### src/rtl/shift_add_multiplier.sv
`default_nettype none
// ============================================================================
//  Module   : shift_add_multiplier
//  Purpose  : Sequential unsigned radix-2 shift-and-add multiplier with a
//             start/done handshake and a fixed WIDTH-cycle latency.
//  Ports    : clk      - system clock, rising edge
//             rst      - synchronous active-high reset
//             start    - request; sampled only in IDLE or DONE
//             a, b     - multiplicand / multiplier, captured on accept
//             busy     - high while iterating (CALC)
//             done     - one-cycle completion pulse
//             product  - 2*WIDTH result, held until the next completion
//  Revision : 1.0 - initial release
// ============================================================================
module shift_add_multiplier #(
    parameter int WIDTH = 4
) (
    input  logic                 clk,
    input  logic                 rst,
    input  logic                 start,
    input  logic [WIDTH-1:0]     a,
    input  logic [WIDTH-1:0]     b,
    output logic                 busy,
    output logic                 done,
    output logic [2*WIDTH-1:0]   product
);

    localparam int CW = $clog2(WIDTH) + 1;

    localparam logic [1:0] S_IDLE = 2'd0;
    localparam logic [1:0] S_CALC = 2'd1;
    localparam logic [1:0] S_DONE = 2'd2;

    localparam logic [CW-1:0] LAST_ITER = CW'(WIDTH - 1);

    logic [1:0]         state_q, state_d;
    logic [WIDTH-1:0]   mcand_q, mcand_d;
    logic [WIDTH-1:0]   mplier_q, mplier_d;
    logic [WIDTH:0]     acc_q, acc_d;
    logic [CW-1:0]      cnt_q, cnt_d;
    logic [2*WIDTH-1:0] product_q, product_d;

    logic               w_accept;
    logic               w_last;
    logic [WIDTH:0]     w_sum;

    // New operands are taken from IDLE and also from DONE, which is what
    // allows back-to-back operation without an idle cycle.
    assign w_accept = start && ((state_q == S_IDLE) || (state_q == S_DONE));
    assign w_last   = (state_q == S_CALC) && (cnt_q == LAST_ITER);

    // Upper accumulator plus the (conditionally) selected multiplicand; the
    // extra MSB keeps the carry so the shift below never loses it.
    assign w_sum = acc_q + ({1'b0, mcand_q} & {(WIDTH+1){mplier_q[0]}});

    // ------------------------------------------------------------------
    // FSM: state register
    // ------------------------------------------------------------------
    always_ff @(posedge clk) begin
        if (rst) begin
            state_q <= S_IDLE;
        end else begin
            state_q <= state_d;
        end
    end

    // ------------------------------------------------------------------
    // FSM: next-state logic
    // ------------------------------------------------------------------
    always_comb begin
        state_d = state_q;
        case (state_q)
            S_IDLE:  if (start) state_d = S_CALC;
            S_CALC:  if (w_last) state_d = S_DONE;
            S_DONE:  state_d = start ? S_CALC : S_IDLE;
            default: state_d = S_IDLE;
        endcase
    end

    // ------------------------------------------------------------------
    // FSM: outputs, decoded purely from the state register
    // ------------------------------------------------------------------
    always_comb begin
        busy = (state_q == S_CALC);
        done = (state_q == S_DONE);
    end

    assign product = product_q;

    // ------------------------------------------------------------------
    // Datapath next-state
    // ------------------------------------------------------------------
    always_comb begin
        mcand_d   = mcand_q;
        mplier_d  = mplier_q;
        acc_d     = acc_q;
        cnt_d     = cnt_q;
        product_d = product_q;
        if (w_accept) begin
            mcand_d  = a;
            mplier_d = b;
            acc_d    = '0;
            cnt_d    = '0;
        end else if (state_q == S_CALC) begin
            // {acc, mplier} >> 1 after the add; the LSB of the sum drops
            // into the top of the multiplier shift register.
            acc_d    = {1'b0, w_sum[WIDTH:1]};
            mplier_d = {w_sum[0], mplier_q[WIDTH-1:1]};
            cnt_d    = cnt_q + CW'(1);
            if (w_last) begin
                product_d = {w_sum, mplier_q[WIDTH-1:1]};
            end
        end
    end

    always_ff @(posedge clk) begin
        if (rst) begin
            mcand_q   <= '0;
            mplier_q  <= '0;
            acc_q     <= '0;
            cnt_q     <= '0;
            product_q <= '0;
        end else begin
            mcand_q   <= mcand_d;
            mplier_q  <= mplier_d;
            acc_q     <= acc_d;
            cnt_q     <= cnt_d;
            product_q <= product_d;
        end
    end

endmodule
`default_nettype wire
### config.mk
export PLATFORM = ihp-sg13g2
export DESIGN_NAME = shift_add_multiplier
export DESIGN_NICKNAME = d
export VERILOG_FILES = /design/src/rtl/shift_add_multiplier.sv
export SDC_FILE = /design/constraint.sdc
export NUM_CORES = 1
export LEC_CHECK = 0
export ABC_AREA = 1
export BUFFER_PORTS_ARGS = -buffer_cell sg13g2_buf_2
export CAP_MARGIN = 40
export CORE_UTILIZATION = 50
export DETAILED_ROUTE_END_ITERATION = 7
export HOLD_SLACK_MARGIN = 0.02
export PLACE_DENSITY = 0.78
export SETUP_SLACK_MARGIN = 0.5
export SLEW_MARGIN = 20
export SYNTH_ARGS = -nofsm -noshare
export SYNTH_HDL_FRONTEND = slang
export SYNTH_SLANG_ARGS = --single-unit
### constraint.sdc
create_clock -name clk -period 2.55 [get_ports clk]
set_clock_uncertainty 0.2 [all_clocks]
set_input_delay 0.6375 -clock clk [delete_from_list [all_inputs] [get_ports clk]]
set_output_delay 0.6375 -clock clk [all_outputs]
set_load 0.005 [all_outputs]
==> impl_results.md, run 1 <==
- Result of the run: completed
- Unrepaired setup endpoints after global routing: false
- Antenna violations before repair: 0
- Syn Std Cell Area: 2240 µm²
- Per-cell routed wire length: 19.8 µm
- Clock root buffer: buf_2
- I/O pin count: 21
- Detailed-placement wirelength estimate: 3060 µm
- Required time of the critical path: 1.71 ns
- Transition at the pin with the smallest max-transition slack: 0.193 ns
- Clock latency at the later pin of the worst-skew pair: 0.20 ns
- Period utilization: 62.0%
- Post-CTS setup buffer count: 0
- Die area: 10400 µm²
- Max Slew Vio Count: 0
- Number of vias after detailed routing: 1024
- Family with the most delay on the worst path: flip-flops
- Tightest slew margin relative to the limit: 92.3%
- Initial core utilization: 52.7%
- Gates resized, CTS repair: 0
- Pins over their fanout limit: 0
- Core Area: 4260 µm²
- Std cell rows: 17
- Post-placement worst setup slack: 0.969 ns
- Crit path largest cell delay: 0.21 ns
- Synthesized flop and latch total: 25
- Global-route wire length before repair: 6310 µm
- Hold crit path type: register to register
- Worst-path cell with the longest stage delay: dfrbpq_1
- Metal3 WL post-DR: 1540 µm
- Detailed Routing Iterations Pass 1: 4
- Vertical die dimension: 102 µm
- Cell Pwr Density: 278 nW/µm²
- Cell Chain, Critical Path: inv_2 > nor2_2 > buf_2
- Post-synthesis to final-layout area growth: 18.2%
- Leakage dissipation: 0.110 µW
- Fin worst setup slack: 0.968 ns
- Number of H-tree levels: 2
- Via-per-instance ratio: 5.31
- Syn. warnings: 1
- Clock-pin transition on the worst setup and hold timing paths: 0.08 ns
- Total Routed Length: 3810 µm
- Avg Synthesized Cell Area: 16.0 µm²
- CTS sink count: 25
- Filler Cells Inserted: 230
- Pin count of the biggest net entering global routing: 9
- Num CTS Buffers: 5
- Highest attainable clock frequency: 632 MHz
- Total Nets Final: 203
- TritonCTS clock tree: built
- Total of max-cap violations: 0
- Setup Total Neg Slack: 0 ns
- Count of inserted tapcells: 0
- Congestion Overflow GR: 0
- Number of global-route vias before repair: 1016
- Metal4 WL: 84 µm
- Maximum fanout encountered on the critical timing path: 8
- Startpoint class of the critical path: register
- Post-synthesis cell type count: 21
- Mapped Cells: 140
- DRC viols: 0
- Data arrival, critical path: 0.74 ns
- Worst path bufs/invs: 2
- Seq/Total Area, Yosys: 54.6%
- Final GP Congestion: 0.468
- Critical path type: register to output pin
- Detailed-routing wirelength on Metal2: 2190 µm
- Number of hold-slack violations in the final timing report: 0
- Category of the worst setup path capture point: output pin
- Iteration-0 DRC Markers: 71
- Horizontal die dimension: 102 µm
- Antenna-violating nets left: 0
- Clock Path Buffers: 2
- PortBufs: 20
- Combined global-route utilization of all metal layers: 5.48%
- Share of final-layout standard cells stronger than drive strength 1: 19.7%
- Hold buffer count at cts: 0
- Final period demand of the worst path: 1.58 ns
- Antenna fix cells: 0
- Worst IR drop on VDD: 2.51 mV
- Endpoints failing setup: 0
## per-stage QoR
stage | cells | cell area, µm² | hold slack (ns) | utilization (%) | power [µW]
floorplan | 164 | 2420 | 0.0661 | - | 601
CTS | 193 | 2650 | 0.103 | 62.3 | 739
global placement | 185 | 2590 | 0.0776 | 60.8 | 617
detailed placement | 185 | 2590 | 0.0813 | 60.8 | 620
finish | 193 | 2650 | 0.0971 | 62.3 | 738
global route | 193 | 2650 | 0.131 | 62.3 | 763
## final timing paths
kind	startpoint	cells after the start	slack [ns]	endpoint
worst max-delay path	state_q[0]	3	0.97	busy
worst min-delay path	product[3]	2	0.1	product[3]
worst max register to register	state_q[0]	7	1.24	product[1]
worst min register to register	product[3]	2	0.1	product[3]
## power breakdown
| group | internal (µW) | switching [µW] |
|---|---|---|
| Sequential | 545 | 8.95 |
| Combinational | 19.3 | 36.3 |
| Clock | 43.1 | 84.7 |
## cell families after synthesis
logic type / synth area share [%]
AO/OA/AOI/OAI: 19.3
AND/OR/NAND/NOR: 14.9
buffers and inverters: 7.61
flip-flops: 54.6
XOR/XNOR: 3.24
other: 0.324
## registers in the layout, indices dropped and copies added (netlist names)
| register | flops |
|---|---|
| product | 8 |
| acc_q | 4 |
| mcand_q | 4 |
| mplier_q | 4 |
| cnt_q | 3 |
| state_q | 2 |
## area by class of cell
cell class | instances | area, µm² | area share, %
clock inverters | 3 | 16.3 | 0.616
inverters | 22 | 125 | 4.72
tie cells | 25 | 181 | 6.84
multi-input cells | 88 | 840 | 31.7
flip-flops and latches | 25 | 1220 | 46.2
repair buffers | 25 | 218 | 8.21
clock buffers | 5 | 45.4 | 1.71
## cells in the mapped netlist
library cell | instances | area [µm²]
a21oi_1 | 21 | 191
a221oi_1 | 3 | 43.5
buf_1 | 3 | 21.8
buf_8 | 1 | 23.6
dfrbpq_1 | 25 | 1220
inv_1 | 19 | 103
inv_2 | 3 | 21.8
nand2_1 | 10 | 72.6
nand2_2 | 2 | 21.8
nand2b_1 | 2 | 18.1
nand2b_2 | 1 | 14.5
nand3_1 | 3 | 27.2
nor2_1 | 6 | 43.5
nor2_2 | 6 | 65.3
nor2b_1 | 4 | 36.3
nor3_1 | 2 | 18.1
nor3_2 | 1 | 16.3
o21ai_1 | 22 | 200
tiehi | 1 | 7.26
xnor2_1 | 4 | 58.1
xor2_1 | 1 | 14.5
## tightest hold or removal path, cell delays in order, from the launching register on
cell and delay, ns:
dfrbpq_1 0.19, inv_1 0.03, a21oi_1 0.05
## cells in the final DEF, fill, tap and decap left out, types with 4 or more instances in the layout
master / netlist / routed
dfrbpq_1: 25 / 25
tiehi: 1 / 25
buf_2: 0 / 25
inv_1: 19 / 22
o21ai_1: 22 / 22
a21oi_1: 21 / 21
nand2_1: 10 / 10
nor2_2: 6 / 6
nor2_1: 6 / 6
buf_1: 3 / 5
nor2b_1: 4 / 4
xnor2_1: 4 / 4
## per-layer routing
metal / vias to the layer above / GRT usage, % / part of all wire [%]
Metal2: 445 / 15.4 / 57
Metal5: - / 0 / 0
Metal1: 559 / - / -
Metal4: 0 / 0 / 2.2
Metal3: 20 / 7.64 / 40
(Power assumes the default switching activity.)
==> run 2, diff against run 1 <==
Settings changed: PLACE_DENSITY 0.78 to 0.81.
Clock period 2.55 ns to 1.3 ns, I/O delays scaled along.
==> run 2 against run 1 <==
Sequential power increased by 97%. Global-route usage increased by 0.63 points. Register-to-register slack got worse by 1.1 ns. Critical path type is now register to register. Wire length increased by 34%. Clock power increased by 95%. Worst setup slack got worse by 0.84 ns.
==> impl_results.md, run 2 (same netlist as run 1, synthesis figures left out) <==
- Total Nets Final: 250 (+23%)
- Number of cells on the worst reg-to-reg path: 8 (+1)
- Int Power: 1250 µW (+110%)
- Part of the power in registers: 70.9% (-4.2 points)
- Number of global-route vias before repair: 1142 (+12%)
- Area of placed instances: 2660 µm² (+2.8%)
- Hold crit path type: primary input to register
- Result of the run: completed
- PortBufs: 20 (unchanged)
- Detailed Routing Iterations Pass 1: 4 (unchanged)
- Timing endpoint of the critical path: acc_q[2]
- Data arrival, critical path: 1.08 ns (+0.34 ns)
- Relative contribution of the clock network to total power: 16.2% (-1.1 points)
- TritonCTS clock tree: built
- Switch Pwr: 284 µW (+120%)
- Flip-flop count of the largest register, all copies and words added: 8 (unchanged)
- DRC viols: 0 (unchanged)
- Filler Cells Inserted: 159 (-31%)
- Clock latency at the later pin of the worst-skew pair: 0.21 ns (about the same)
- Endpoints failing setup: 0 (unchanged)
- Category of the worst setup path capture point: register
- Global-route wire length before repair: 6930 µm (+9.9%)
- Cell Pwr Density: 459 nW/µm² (+65%)
- Vertical die dimension: 102 µm (unchanged)
- Initial core utilization: 52.7% (unchanged)
- Total of max-cap violations: 0 (unchanged)
- Maximum fanout encountered on the critical timing path: 6 (-2)
- Die area: 10400 µm² (unchanged)
- Clock-pin transition on the worst setup and hold timing paths: 0.08 ns (about the same)
- Number of vias after detailed routing: 1284 (+25%)
- Startpoint of the worst-slack reg-to-reg timing path: mplier_q[0]
- Leakage dissipation: 0.0855 µW (-22%)
- Required time of the critical path: 1.21 ns (-0.50 ns)
- Setup Total Neg Slack: 0 ns (unchanged)
- Core Area: 4260 µm² (unchanged)
- Final GP Congestion: 0.474 (+1.4%)
- Relative contribution of combinational cells to total power: 12.9% (+5.4 points)
- Fin worst setup slack: 0.128 ns (-0.840 ns)
- Critical R2R Capture: acc_q[2]
- Detailed-placement wirelength estimate: 3050 µm (-0.46%)
- Period utilization: 90.2%
- Startpoint class of the critical path: register
- Final period demand of the worst path: 1.17 ns
- CTS sink count: 25 (unchanged)
- Std cell rows: 17 (unchanged)
- Fin Hold WS: 0.102 ns (+0.00476 ns)
- Iteration-0 DRC Markers: 118 (+66%)
- Per-cell routed wire length: 21.2 µm (+7.5%)
- Post-synthesis to final-layout area growth: 49.4%
- Switching Share: 18.4% (+0.83 points)
- Area of all sequential standard cells: 1230 µm² (+0.74%)
- Pin count of the biggest net entering global routing: 9 (unchanged)
- Clock Path Buffers: 2 (unchanged)
- Critical path type: register to register
- Antenna-violating nets left: 0 (unchanged)
- Worst IR drop on VDD: 4.47 mV (+78%)
- I/O pin count: 21 (unchanged)
- Antenna violations before repair: 0 (unchanged)
- Hold buffer count at cts: 0 (unchanged)
- Start point of the critical path: mplier_q[0]
- Antenna fix cells: 0 (unchanged)
- Finished Cell Area: 3350 µm² (+26%)
- Most frequent cells in the layout: 37 x buf_1, 31 x buf_2, 25 x tiehi
- Count of inserted tapcells: 0 (unchanged)
- Number of hold-slack violations in the final timing report: 0 (unchanged)
- Combined global-route utilization of all metal layers: 6.10% (+0.63 points)
- Via-per-instance ratio: 5.35 (+0.83%)
- Total Routed Length: 5100 µm (+34%)
- Congestion Overflow GR: 0 (unchanged)
- Num CTS Buffers: 5 (unchanged)
- Clock root buffer: buf_2
- Most common library cell in the layout ignoring fill and taps: buf_1
- Max Slew Vio Count: 0 (unchanged)
- Setup slack of the most critical reg-to-reg path: 0.13 ns (-1.11 ns)
- Combined area of the multi-input logic cells: 933 µm² (+11%)
- Post-placement worst setup slack: 0.123 ns (-0.845 ns)
- Tightest slew margin relative to the limit: 92.9% (+0.60 points)
- Pins over their fanout limit: 0 (unchanged)
- Unrepaired setup endpoints after global routing: true
- Number of H-tree levels: 2 (unchanged)
- Share of final-layout standard cells stronger than drive strength 1: 34.6% (+15 points)
- Highest attainable clock frequency: 853 MHz
- Horizontal die dimension: 102 µm (unchanged)
- Transition at the pin with the smallest max-transition slack: 0.178 ns (-0.0151 ns)
==> run 2: changes by cell type in the layout (fill, tap and decap cells not counted), sizes merged <==
cell,previous run,this run
buf,30,77
==> run 2: routing by layer <==
layer / up-vias / GRT usage [%] / wire [µm]
Metal1: 652 / - / -
Metal4: 0 / 0.140 / 748
Metal5: - / 0 / 0
Metal3: 88 / 7.91 / 1810
Metal2: 544 / 17.8 / 2540
==> run 2: what timing repair did <==
action | 4_1_cts | 5_1_grt
hold endpoints to repair | 0 | 0
pin swaps | 13 | 24
setup buffers | 21 | 25
setup endpoints to repair | 35 | 35
resized for setup | 14 | 30
==> run 2: per-stage QoR <==
stage	utilization, %	power [µW]	std cells
finish	78.7	1540	240
global route	78.7	1590	240
CTS	68.8	1480	215
detailed placement	62.5	1220	186
global placement	62.5	1220	186
floorplan	-	1190	164
==> run 2: worst min path at each step <==
stage	start	to	slack, ns	depth (start not counted)
4_1_cts	a[1]	mcand_q[1]	0.09	3
3_5_place_dp	mcand_q[3]	mcand_q[3]	0.08	2
2_1_floorplan	mcand_q[3]	mcand_q[3]	0.07	2
5_1_grt	a[1]	mcand_q[1]	0.08	3
6_report	a[1]	mcand_q[1]	0.10	3
3_3_place_gp	mcand_q[3]	mcand_q[3]	0.08	2
==> run 2: power groups by stage <==
stage | Clock [µW] | Combinational (µW) | Sequential [µW]
floorplan | 0 | 83.5 | 1110
global placement | 0 | 108 | 1110
detailed placement | 0 | 113 | 1110
CTS | 255 | 137 | 1090
global route | 282 | 217 | 1090
finish | 249 | 199 | 1090
==> run 2: area by class of cell <==
| type | count | share of cell area (%) |
|---|---|---|
| Sequential cell | 25 | 36.8 |
| Clock inverter | 3 | 0.487 |
| Timing Repair Buffer | 72 | 23.7 |
| Multi-Input combinational cell | 88 | 27.8 |
| Tie cell | 25 | 5.41 |
| Inverter | 22 | 4.39 |
| Clock buffer | 5 | 1.35 |
==> run 2: worst max-delay path: stages (launching register included) <==
cell	delay (ns)
dfrbpq_2	0.24
buf_1	0.09
buf_2	0.09
nand2_2	0.05
xnor2_1	0.10
inv_1	0.07
nand3_1	0.10
nand2_2	0.07
a21oi_2	0.06
==> run 3, diff against run 2 <==
==> constraint.sdc (replaced) <==
create_clock -name clk -period 1.3 [get_ports clk]
set_clock_uncertainty 0.2 [all_clocks]
set_input_delay 0.325 -clock clk [delete_from_list [all_inputs] [get_ports clk]]
set_output_delay 0.325 -clock clk [all_outputs]
set_load 0.05 [all_outputs]
==> run 3 against run 2 <==
Utilization is 0.77 points higher. Register-to-register slack lost 0.08 ns. Combinational power rose by 4%. Non-clock buffer count decreased by 8. Maximum frequency down 6.1%. Wire length up 11%. Highest routed layer unchanged.
==> impl_results.md, run 3 (same netlist as run 1, synthesis figures left out) <==
- Max Slew Vio Count: 0 (unchanged)
- Data arrival, critical path: 1.14 ns (+0.06 ns)
- DRC viols: 0 (unchanged)
- I/O pin count: 21 (unchanged)
- Setup Total Neg Slack: 0 ns (unchanged)
- Highest attainable clock frequency: 801 MHz (-6.1%)
- Most common library cell in the layout ignoring fill and taps: buf_1
- Post-synthesis to final-layout area growth: 50.9%
- Number of vias after detailed routing: 1321 (+2.9%)
- Worst IR drop on VDD: 3.80 mV (-15%)
- Tightest slew margin relative to the limit: 93.6% (+0.68 points)
- Most frequent cells in the layout: 31 x buf_1, 25 x tiehi, 22 x o21ai_1
- CTS sink count: 25 (unchanged)
- Count of inserted tapcells: 0 (unchanged)
- Final GP Congestion: 0.473 (-0.27%)
- Iteration-0 DRC Markers: 129 (+9.3%)
- Combined global-route utilization of all metal layers: 6.43% (+0.33 points)
- Crit path largest cell delay: 0.27 ns (+0.03 ns)
- Result of the run: completed
- Pins over their fanout limit: 0 (unchanged)
- Num CTS Buffers: 5 (unchanged)
- PortBufs: 20 (unchanged)
- Relative contribution of the clock network to total power: 16.4% (+0.2 points)
- Std cell rows: 17 (unchanged)
- Family with the most delay on the worst path: simple AND/OR/NAND/NOR gates
- Int Power: 1250 µW (-0.28%)
- Relative contribution of combinational cells to total power: 13.2% (+0.3 points)
- Final period demand of the worst path: 1.25 ns (+0.0755 ns)
- Share of final-layout standard cells stronger than drive strength 1: 37.5% (+2.9 points)
- Global-route wire length before repair: 7370 µm (+6.3%)
- Endpoints failing setup: 0 (unchanged)
- TritonCTS clock tree: built
- Total of max-cap violations: 0 (unchanged)
- Period utilization: 96.0% (+5.8 points)
- Worst-path cell with the longest stage delay: dfrbpq_2
- Worst path bufs/invs: 0 (-3)
- Antenna fix cells: 0 (unchanged)
- Cell Pwr Density: 459 nW/µm² (about the same)
- Startpoint class of the critical path: register
- Antenna violations before repair: 0 (unchanged)
- Category of the worst setup path capture point: register
- Vertical die dimension: 102 µm (unchanged)
- Pin count of the biggest net entering global routing: 9 (unchanged)
- Clock root buffer: buf_2
- Clock-pin transition on the worst setup and hold timing paths: 0.08 ns (about the same)
- Critical path type: register to register
- Detailed-placement wirelength estimate: 3020 µm (-0.96%)
- Detailed Routing Iterations Pass 1: 4 (unchanged)
- Post-route insts no fill: 232 (-3.3%)
- Hold crit path type: primary input to register
- Total instance count after detailed placement: 186 (unchanged)
- Number of global-route vias before repair: 1161 (+1.7%)
- Per-cell routed wire length: 24.4 µm (+15%)
- Initial core utilization: 52.7% (unchanged)
- Maximum fanout encountered on the critical timing path: 8 (+2)
- Switching Share: 19.5% (+1.0 points)
- Transition at the pin with the smallest max-transition slack: 0.161 ns (-0.0171 ns)
- Switch Pwr: 303 µW (+6.7%)
- Core Area: 4260 µm² (unchanged)
- Leakage dissipation: 0.0886 µW (+3.7%)
- Congestion Overflow GR: 0 (unchanged)
- Die area: 10400 µm² (unchanged)
- Number of H-tree levels: 2 (unchanged)
- Cell Chain, Critical Path: nand2_2 > xnor2_1 > nor2b_2 > nor2b_1 > nor2_2 > nor3_1 > nor2_1
- Total Routed Length: 5660 µm (+11%)
- Total Nets Final: 242 (-3.2%)
- Part of the power in registers: 70.4% (-0.5 points)
- Clock Path Buffers: 2 (unchanged)
- Number of hold-slack violations in the final timing report: 0 (unchanged)
- Via-per-instance ratio: 5.69 (+6.4%)
- Unrepaired setup endpoints after global routing: true
- Required time of the critical path: 1.19 ns (-0.02 ns)
- Flip-flop count of the largest register, all copies and words added: 8 (unchanged)
- Antenna-violating nets left: 0 (unchanged)
- Horizontal die dimension: 102 µm (unchanged)
- Clock latency at the later pin of the worst-skew pair: 0.21 ns (about the same)
==> run 3: cell count changes in the layout (fill, tap and decap cells not counted), sizes merged <==
cell,previous run,this run
buf,77,69
==> run 3: power by group through the flow <==
stage	combinational [µW]	sequential (µW)	clock [µW]
detailed placement	117	1110	0
CTS	146	1090	256
floorplan	90.8	1110	0
global route	224	1090	292
finish	206	1090	255
global placement	112	1110	0
==> run 3: layer usage <==
layer | routed length [µm] | track usage, % | up-vias
Metal5 | 0 | 0 | -
Metal4 | 515 | 0 | 0
Metal3 | 2070 | 8.74 | 80
Metal2 | 3080 | 18.3 | 603
Metal1 | - | - | 638
==> run 3: repair_timing <==
action / CTS / global route
pin swaps: 6 / 15
setup buffers: 22 / 16
hold buffers: 0 / 0
setup endpoints to repair: 35 / 35
resized for setup: 30 / 27
==> run 3: final cells by class <==
class                           count  area [µm²]
Multi-Input combinational cell     88         938
Clock buffer                        5        45.4
Clock inverter                      3        16.3
Inverter                           22         154
Sequential cell                    25        1240
Fill cell                         146         873
Tie cell                           25         181
Timing Repair Buffer               64         806
==> run 3: worst register-to-register path, stage delays in order, from the launching register on <==
cell and delay (ns):
dfrbpq_2 0.27, nand2_2 0.07, xnor2_1 0.13, nor2b_2 0.11
nor2b_1 0.10, nor2_2 0.07, nor3_1 0.12, nor2_1 0.06
==> run 3: path summary, 6_finish.rpt <==
kind	slack (ns)	depth (start not counted)	start	end
setup / recovery	0.05	7	mplier_q[0]	product[7]
hold / removal	0.11	3	a[2]	mcand_q[2]
setup reg to reg	0.05	7	mplier_q[0]	product[7]
hold reg to reg	0.12	2	mcand_q[3]	mcand_q[3]
==> run 3: per-stage QoR <==
stage / power (µW) / hold WS [ns] / util, % / setup slack [ns] / instance area [µm²]
finish: 1550 / 0.113 / 79.5 / 0.0520 / 3380
detailed placement: 1230 / 0.0867 / 62.9 / 0.129 / 2680
floorplan: 1200 / 0.0651 / - / 0.256 / 2510
global route: 1610 / 0.0973 / 79.5 / -0.0649 / 3380
global placement: 1220 / 0.0823 / 62.9 / 0.161 / 2680
CTS: 1490 / 0.108 / 72.6 / 0.119 / 3090
